--- src/rtl/ifft16_seq.sv ---
// ---------------------------------------------------------------------------
// ifft16_seq
//   Sequential 16-point inverse FFT built around one shared radix-2 butterfly
//   that works in place on a 16-entry register file.
//
//   A frame of 16 frequency samples X[0..15] is loaded in natural order. Each
//   sample is stored at its bit-reversed address. The block then runs
//   4 stages x 8 butterflies, one butterfly per cycle. Every stage halves its
//   results, so the frame comes out scaled by 1/16. The time samples
//   x[0..15] are then streamed out in natural order.
//
//   Handshake (both streams): a beat transfers on a rising clock edge when
//   valid and ready are both high. The producer holds data stable while
//   valid is high and ready is low. in_ready is high only in LOAD.
//   out_valid is high only in UNLOAD. out_data and out_last hold while the
//   output is stalled.
//
// Ports
//   clk        single clock, rising edge
//   rst        asynchronous, active-high reset
//   in_data    X[k] as {re[31:16], im[15:0]}, Q4.11 two's complement
//   in_valid   in_data valid
//   in_ready   block accepts in_data (LOAD)
//   out_data   x[n] as {re, im}, Q4.11
//   out_valid  out_data valid (UNLOAD)
//   out_ready  downstream accepts out_data
//   out_last   high with out_valid on x[15]
//   busy       high in COMPUTE and UNLOAD
// ---------------------------------------------------------------------------
module ifft16_seq (
    input  logic        clk,
    input  logic        rst,
    input  logic [31:0] in_data,
    input  logic        in_valid,
    output logic        in_ready,
    output logic [31:0] out_data,
    output logic        out_valid,
    input  logic        out_ready,
    output logic        out_last,
    output logic        busy
);

    localparam int N_PTS = 16;
    localparam logic [3:0] LAST_IDX = 4'(N_PTS - 1);
    localparam logic [4:0] LAST_BFLY = 5'd31;

    typedef enum logic [1:0] {
        ST_LOAD    = 2'd0,
        ST_COMPUTE = 2'd1,
        ST_UNLOAD  = 2'd2
    } state_t;

    state_t      state;
    logic [3:0]  k_cnt;    // input sample index
    logic [4:0]  c_cnt;    // butterfly index: [4:3] stage, [2:0] butterfly
    logic [3:0]  n_cnt;    // output sample index

    logic [31:0] mem [0:15];

    // -----------------------------------------------------------------------
    // Helpers
    // -----------------------------------------------------------------------
    function automatic logic [3:0] bitrev4(input logic [3:0] v);
        bitrev4 = {v[0], v[1], v[2], v[3]};
    endfunction

    // W[t] = exp(+j*pi*t/8) in Q4.11. The value for t=4 is 2047 so that the
    // entry matches the forward transform's twiddle table.
    function automatic logic [31:0] twiddle(input logic [2:0] t);
        case (t)
            3'd0:    twiddle = {16'h0800, 16'h0000};  // ( 2048,    0)
            3'd1:    twiddle = {16'h0764, 16'h030F};  // ( 1892,  783)
            3'd2:    twiddle = {16'h05A8, 16'h05A8};  // ( 1448, 1448)
            3'd3:    twiddle = {16'h030F, 16'h0764};  // (  783, 1892)
            3'd4:    twiddle = {16'h0000, 16'h07FF};  // (    0, 2047)
            3'd5:    twiddle = {16'hFCF1, 16'h0764};  // ( -783, 1892)
            3'd6:    twiddle = {16'hFA58, 16'h05A8};  // (-1448, 1448)
            default: twiddle = {16'hF89C, 16'h030F};  // (-1892,  783)
        endcase
    endfunction

    // Q4.11 multiply done on magnitudes, so truncation goes toward zero. The
    // sign is applied afterwards.
    function automatic logic [15:0] qmul(input logic [15:0] a, input logic [15:0] b);
        logic [15:0] ma;
        logic [15:0] mb;
        logic [31:0] prod;
        logic [15:0] mag;
        ma   = a[15] ? (~a + 16'd1) : a;
        mb   = b[15] ? (~b + 16'd1) : b;
        prod = {16'd0, ma} * {16'd0, mb};
        mag  = prod[26:11];
        qmul = (a[15] ^ b[15]) ? (~mag + 16'd1) : mag;
    endfunction

    // -----------------------------------------------------------------------
    // Butterfly addressing and datapath
    // -----------------------------------------------------------------------
    logic [1:0]  stage;
    logic [2:0]  bfly;
    logic [3:0]  idx0;
    logic [3:0]  idx1;
    logic [2:0]  tw_idx;

    assign stage = c_cnt[4:3];
    assign bfly  = c_cnt[2:0];

    // i0 = (b>>s)*2*half + (b & (half-1)) is bit b inserted as a 0 at
    // position s. i1 has a 1 at that position. The twiddle index is
    // (b & (half-1)) << (3-s).
    always_comb begin
        idx0   = 4'd0;
        idx1   = 4'd0;
        tw_idx = 3'd0;
        case (stage)
            2'd0: begin
                idx0   = {bfly, 1'b0};
                idx1   = {bfly, 1'b1};
                tw_idx = 3'd0;
            end
            2'd1: begin
                idx0   = {bfly[2:1], 1'b0, bfly[0]};
                idx1   = {bfly[2:1], 1'b1, bfly[0]};
                tw_idx = {bfly[0], 2'b00};
            end
            2'd2: begin
                idx0   = {bfly[2], 1'b0, bfly[1:0]};
                idx1   = {bfly[2], 1'b1, bfly[1:0]};
                tw_idx = {bfly[1:0], 1'b0};
            end
            default: begin
                idx0   = {1'b0, bfly};
                idx1   = {1'b1, bfly};
                tw_idx = bfly;
            end
        endcase
    end

    logic [31:0] a_val;
    logic [31:0] b_val;
    logic [31:0] w_val;
    logic [15:0] rr, ii, ri, ir;
    logic [15:0] p_re, p_im;
    logic [16:0] sum_re, sum_im, dif_re, dif_im;
    logic [31:0] new0, new1;

    assign a_val = mem[idx0];
    assign b_val = mem[idx1];
    assign w_val = twiddle(tw_idx);

    assign rr = qmul(w_val[31:16], b_val[31:16]);
    assign ii = qmul(w_val[15:0],  b_val[15:0]);
    assign ri = qmul(w_val[31:16], b_val[15:0]);
    assign ir = qmul(w_val[15:0],  b_val[31:16]);

    assign p_re = rr - ii;
    assign p_im = ri + ir;

    // 17-bit sums; dropping the LSB is the arithmetic >>>1 for the stage
    // halving.
    assign sum_re = {a_val[31], a_val[31:16]} + {p_re[15], p_re};
    assign sum_im = {a_val[15], a_val[15:0]}  + {p_im[15], p_im};
    assign dif_re = {a_val[31], a_val[31:16]} - {p_re[15], p_re};
    assign dif_im = {a_val[15], a_val[15:0]}  - {p_im[15], p_im};

    assign new0 = {sum_re[16:1], sum_im[16:1]};
    assign new1 = {dif_re[16:1], dif_im[16:1]};

    logic in_fire;
    logic out_fire;

    assign in_fire  = (state == ST_LOAD) && in_valid && in_ready;
    assign out_fire = (state == ST_UNLOAD) && out_valid && out_ready;

    // -----------------------------------------------------------------------
    // Register file. The contents after reset are don't-care, so it has no
    // reset.
    // -----------------------------------------------------------------------
    always_ff @(posedge clk) begin
        if (in_fire) begin
            mem[bitrev4(k_cnt)] <= in_data;
        end else if (state == ST_COMPUTE) begin
            mem[idx0] <= new0;
            mem[idx1] <= new1;
        end
    end

    // -----------------------------------------------------------------------
    // Control FSM with registered outputs
    // -----------------------------------------------------------------------
    always_ff @(posedge clk or posedge rst) begin
        if (rst) begin
            state     <= ST_LOAD;
            k_cnt     <= 4'd0;
            c_cnt     <= 5'd0;
            n_cnt     <= 4'd0;
            in_ready  <= 1'b1;
            out_valid <= 1'b0;
            out_last  <= 1'b0;
            busy      <= 1'b0;
            out_data  <= 32'd0;
        end else begin
            case (state)
                ST_LOAD: begin
                    if (in_fire) begin
                        if (k_cnt == LAST_IDX) begin
                            k_cnt    <= 4'd0;
                            c_cnt    <= 5'd0;
                            in_ready <= 1'b0;
                            busy     <= 1'b1;
                            state    <= ST_COMPUTE;
                        end else begin
                            k_cnt <= k_cnt + 4'd1;
                        end
                    end
                end
                ST_COMPUTE: begin
                    c_cnt <= c_cnt + 5'd1;
                    if (c_cnt == LAST_BFLY) begin
                        // The final butterfly touches mem[7]/mem[15], so
                        // mem[0] is already final here.
                        out_data  <= mem[0];
                        out_valid <= 1'b1;
                        out_last  <= 1'b0;
                        n_cnt     <= 4'd0;
                        state     <= ST_UNLOAD;
                    end
                end
                ST_UNLOAD: begin
                    if (out_fire) begin
                        if (n_cnt == LAST_IDX) begin
                            n_cnt     <= 4'd0;
                            out_valid <= 1'b0;
                            out_last  <= 1'b0;
                            out_data  <= 32'd0;
                            busy      <= 1'b0;
                            in_ready  <= 1'b1;
                            state     <= ST_LOAD;
                        end else begin
                            n_cnt    <= n_cnt + 4'd1;
                            out_data <= mem[n_cnt + 4'd1];
                            out_last <= (n_cnt == LAST_IDX - 4'd1);
                        end
                    end
                end
                default: begin
                    state <= ST_LOAD;
                end
            endcase
        end
    end

endmodule

--- config.mk ---
export PLATFORM = asap7
export DESIGN_NAME = ifft16_seq
export DESIGN_NICKNAME = d
export VERILOG_FILES = /design/src/rtl/ifft16_seq.sv
export SDC_FILE = /design/constraint.sdc
export NUM_CORES = 2
export LEC_CHECK = 0
export ABC_CLOCK_PERIOD_IN_PS = 3110
export BUFFER_PORTS_ARGS = -buffer_cell BUFx4_ASAP7_75t_R
export CORE_ASPECT_RATIO = 1.1
export CORE_MARGIN = 1
export CORE_UTILIZATION = 52
export CORNER = BC
export DETAILED_ROUTE_END_ITERATION = 6
export PLACE_DENSITY = 0.79
export SLEW_MARGIN = 20
export SYNTH_ARGS = -nofsm -noshare
export SYNTH_HDL_FRONTEND = slang
export SYNTH_SLANG_ARGS = --single-unit
export TNS_END_PERCENT = 10
--- constraint.sdc ---
# times in ps, capacitances in fF
create_clock -name clk -period 3110 [get_ports clk]
set_input_delay 155.5 -clock clk [delete_from_list [all_inputs] [get_ports clk]]
set_output_delay 155.5 -clock clk [all_outputs]
set_load 5 [all_outputs]
# Yosys cells after proc, flatten, opt, wreduce, memory -nomap -nowiden

Memories as Yosys holds them, arrays and structs flattened.
Cells that the tools add are included.

Word-level logic and storage cells: 133
Output and inout bits: 36
Bits in writable memories: 512
Input port bits: 36
Memories: 1
Register bits after elaboration: 51

Mux-type cells: 54
Reductions and logical operators: 17
$mul: 4
Equal/unequal tests: 19
Bitwise logic cells: 12
Add/sub/neg operators: 17

Memories:

| memory | depth | bits a word | rd ports | clocked after Yosys merged registers in | wr ports | line | source |
|---|---|---|---|---|---|---|---|
| mem    | 16    | 32          | 4        | 0                                       | 2        | 58   | `logic [31:0] mem [0:15];` |

Operators by type and width:

| cell                                                             | number |
|---|---|
| 32-bit case mux with 7 select lines                              | 1 |
| 16-bit by 1-bit adder with 16-bit output (second input constant) | 8 |
| 16-bit 2-to-1 mux                                                | 8 |
| 32-bit 2-to-1 mux                                                | 4 |
| 16-bit inverter                                                  | 8 |
| 16-bit by 16-bit multiplier with 27-bit output                   | 4 |
| 32-bit case mux with 2 select lines                              | 1 |
| 16-bit by 16-bit adder with 17-bit output                        | 2 |
| 16-bit by 16-bit subtractor with 17-bit output                   | 2 |
| 32-bit OR reduction                                              | 1 |
| 4-bit case mux with 3 select lines                               | 2 |
| 4-bit 2-to-1 mux                                                 | 5 |
| 1-bit 2-to-1 mux                                                 | 18 |
| 16-bit adder                                                     | 1 |
| 16-bit subtractor                                                | 1 |
| 4-bit equality test (second input constant)                      | 3 |
| 2-bit 2-to-1 mux                                                 | 5 |
| 5-bit 2-to-1 mux                                                 | 2 |
| 5-bit case mux with 2 select lines                               | 1 |
| 5-bit AND reduction                                              | 2 |
| 3-bit equality test (second input constant)                      | 3 |
| 3-bit case mux with 3 select lines                               | 1 |
| 4-bit by 1-bit adder with 4-bit output (second input constant)   | 2 |
| 1-bit case mux with 2 select lines                               | 4 |
| 18 further kinds                                                 | 34 |

# Longest topological paths before layout

Depth in word-level cells: 14
Mapped depth: 66
Depth with buffers taken out: 60

# Least setup slack after synthesis

Ideal clock, no wire load.

Path type: register to register
Start: register c_cnt[4]
End: memory mem[10][31]
Slack: 1621.7 ps
Clock period less this slack: 1488.3 ps
Buffers on the path: 8
Library setup time: 15.2 ps
Arrival: 1473.2 ps
Data required time: 3094.8 ps
Stages on the path, launching flop included: 65
Path through: DFFASRHQNx1 > BUFx6f > AND3x2 > AO21x2 > OA211x2 > BUFx6f > BUFx6f > AOI22x1 > AND4x1 > BUFx2 > BUFx2 > BUFx2 > AO21x1 > XOR2x2 > BUFx2 > AND3x1 > INVx1 > OA21x2 > [... 29 more ...] > INVx1 > FAx1 > INVx1 > MAJx2 > MAJx2 > MAJx2 > MAJx2 > MAJx2 > MAJx2 > MAJx2 > NAND2x1 > OA21x2 > FAx1 > NOR2x1 > AO21x1 > BUFx2 > AO221x1 > AO31x2

RTL lines:

| what                   | line | source |
|---|---|---|
| start, declared        | 55   | `logic [4:0] c_cnt;` |
| start signal, assigned | 218  | `c_cnt <= c_cnt + 5'd1;` |
| end, declared          | 58   |  |

==> flow_metrics.env <==
export IMPL_mappedNetlistArea_um2=1040
export IMPL_yosys_area_top_type="DFFHQNx1"
export IMPL_worstSetupStartpointType="flip-flop"
export IMPL_cp_max_fo=103
export IMPL_fillCellCount=9752
export IMPL_hold_violations=0
export IMPL_fin_crit_ps=1900
export IMPL_rows=173
export IMPL_die_y_um=48.9
export IMPL_critPathSlowestCell="OR4x1"
export IMPL_drt_iter0_drc=3726
export IMPL_fin_setup_tns_ps=0
export IMPL_rsz0062_at_grt="no"
export IMPL_max_slew_margin_pct=6.23
export IMPL_cp_arrival_ps=1973
export IMPL_timing_max_cap_violations=0
export IMPL_place_ws_ps=1261
export IMPL_drt_wl_total_mm=36.1
export IMPL_finalMaxSlewViolations=0
export IMPL_layout_commonest_cell="AO21x1"
export IMPL_cts_made_buffers=28
export IMPL_yosysUniqueCellTypes=62
export IMPL_synth_area_leaders="DFFHQNx1 (14%), AO21x1 (8.2%), AO221x1 (7.2%)"
export IMPL_h_tree_depth=1
export IMPL_antenna_left=0
export IMPL_port_buffers=71
export IMPL_grt_pass1_wl_mm=49.9
export IMPL_clock_latency_ps=82
export IMPL_cp_num_buf_inv=12
export IMPL_end_kind="flip-flop"
export IMPL_final_period_utilization_pct=61.1
export IMPL_seq_area_frac_synth_pct=16.2
export IMPL_syn_to_final_growth_pct=-1.08
export IMPL_setup_viol=0
export IMPL_synth_warnings=1
export IMPL_syn_mean_instance_area_um2=0.115
export IMPL_core_area_um2=1990
export IMPL_critical_path_class="flip-flop to flip-flop"
export IMPL_grt_ovfl_total=0
export IMPL_fmax_mhz=526
export IMPL_die_area_um2=2180
export IMPL_status="finished clean"
export IMPL_place_hpwl_mm=23.2
export IMPL_hp_class="flip-flop to flip-flop"
export IMPL_cp_required_ps=3184
export IMPL_viasPerCell=10.3
export IMPL_seqCellArea_um2=169
export IMPL_hold_buffers=0
export IMPL_finalWorstSetupSlack_ps=1210
export IMPL_final_setup_skew_ps=12.1
export IMPL_final_cell_mix="AO21x1 (978), INVx1 (825), NOR2x1 (649)"
export IMPL_yosysTopAreaCellShare_pct=14.3
export IMPL_cts_resized=0
export IMPL_multiInputGateArea_um2=777
export IMPL_cts_setup_buffers=0
export IMPL_synthCells=9024
export IMPL_initial_core_util_pct=52.3
export IMPL_async_reset_ff_share_pct=9.06
export IMPL_dr_pass1_iters=7
export IMPL_cp_top_family="adder cells"
export IMPL_routabilityCongestion=0.660
export IMPL_clock_sinks=563
export IMPL_cts_buffer_depth=3
export IMPL_drt_wirelength_per_cell_um=4.04
export IMPL_io_pins=72
export IMPL_cts_root_buf="BUFx16f"
export IMPL_slowest_delay_ps=81
export IMPL_synth_main_ff_cell="DFFHQNx1"
export IMPL_yosys_register_bits=563
export IMPL_num_antenna_cells=0
export IMPL_drc=0
export IMPL_cts_tree="built"
export IMPL_fp_dieW_um=44.7
export IMPL_fin_nets=8818
export IMPL_grt_max_degree=117
export IMPL_vias=91800
export IMPL_drive_gt1_share_pct=31.5
export IMPL_crit_top_cell="FAx1"
export IMPL_clkTransAtPathRegs_ps=17
export IMPL_worstMarginPinSlew_ps=300
export IMPL_grt_usage_pct=18.8
export IMPL_grt_pass1_vias=79000
==> cells by family (layout without fill, tap and decap cells) <==
group	Yosys count	in the layout	synth area share, %
buf+inv	1617	1058	9.19
simple gates	2844	2844	24.5
other cells	1	51	0.00420
flops	563	563	16.2
xor+xnor	682	682	10.5
fa+ha+maj	434	434	7.50
compound gates	2883	2883	32.1
==> path summary, 6_finish.rpt <==
| kind | startpoint | end | slack, ps | cells after the start |
|---|---|---|---|---|
| max in group asynchronous | rst | in_ready | 2884 | 3 |
| worst max register to register | c_cnt[0] | mem[9][30] | 1210 | 60 |
| worst max-delay path | c_cnt[0] | mem[9][30] | 1210 | 60 |
| worst min-delay path | out_last | out_last | 38 | 1 |
| min in group asynchronous | rst | out_data[29] | 89 | 2 |
| worst min register to register | out_last | out_last | 38 | 1 |
==> registers in the layout, indices dropped and copies added, names as in the netlist <==
| name | cells |
|---|---|
| out_valid | 1 |
| state | 2 |
| mem | 512 |
| in_ready | 1 |
| out_data | 32 |
| n_cnt | 4 |
| k_cnt | 4 |
| busy | 1 |
| c_cnt | 5 |
| out_last | 1 |
==> cells in the mapped netlist, types with 145 or more instances <==
cell	n
NOR2x1	649
AO21x1	981
BUFx2	729
INVx1	827
AND3x1	417
OA211x2	553
XNOR2x2	443
OR3x1	321
OA21x2	238
NAND2x1	551
AND2x2	568
FAx1	289
AO221x1	512
DFFHQNx1	512
MAJx2	145
XOR2x2	228
==> metal layers <==
layer | part of all wire [%] | GRT usage, % | wire [µm] | up-vias
M5 | 7.9 | 8.21 | 2850 | 199
M2 | 24 | 35.7 | 8540 | 47900
M3 | 46 | 37.8 | 16700 | 11300
M4 | 21 | 9.93 | 7630 | 2307
M7 | 0.36 | 0.597 | 130 | -
M1 | - | - | - | 30100
M6 | 0.72 | 0.642 | 260 | 40
==> metrics by stage <==
step	cells	instance area [µm²]	utilization [%]	hold slack, ps
after floorplan	9074	1040	-	36.9
after global placement	8888	1010	50.9	38.7
after detailed placement	8890	1010	50.9	38.8
after CTS	8942	1030	51.6	39.0
after global routing	8948	1030	51.7	40.8
final	8948	1030	51.7	38.4
==> final cells by class <==
cell class	instances	area share, %
tie	51	0.217
timing repair buffer	176	1.77
tap	433	1.23
clock inverter	17	0.150
clock buffer	35	1.27
sequential	563	16.4
inverter	830	3.54
multi-input combinational	6843	75.5
Power is not shown: default switching activity piles up to over one toggle a cycle in this logic, so the estimate is an artifact.
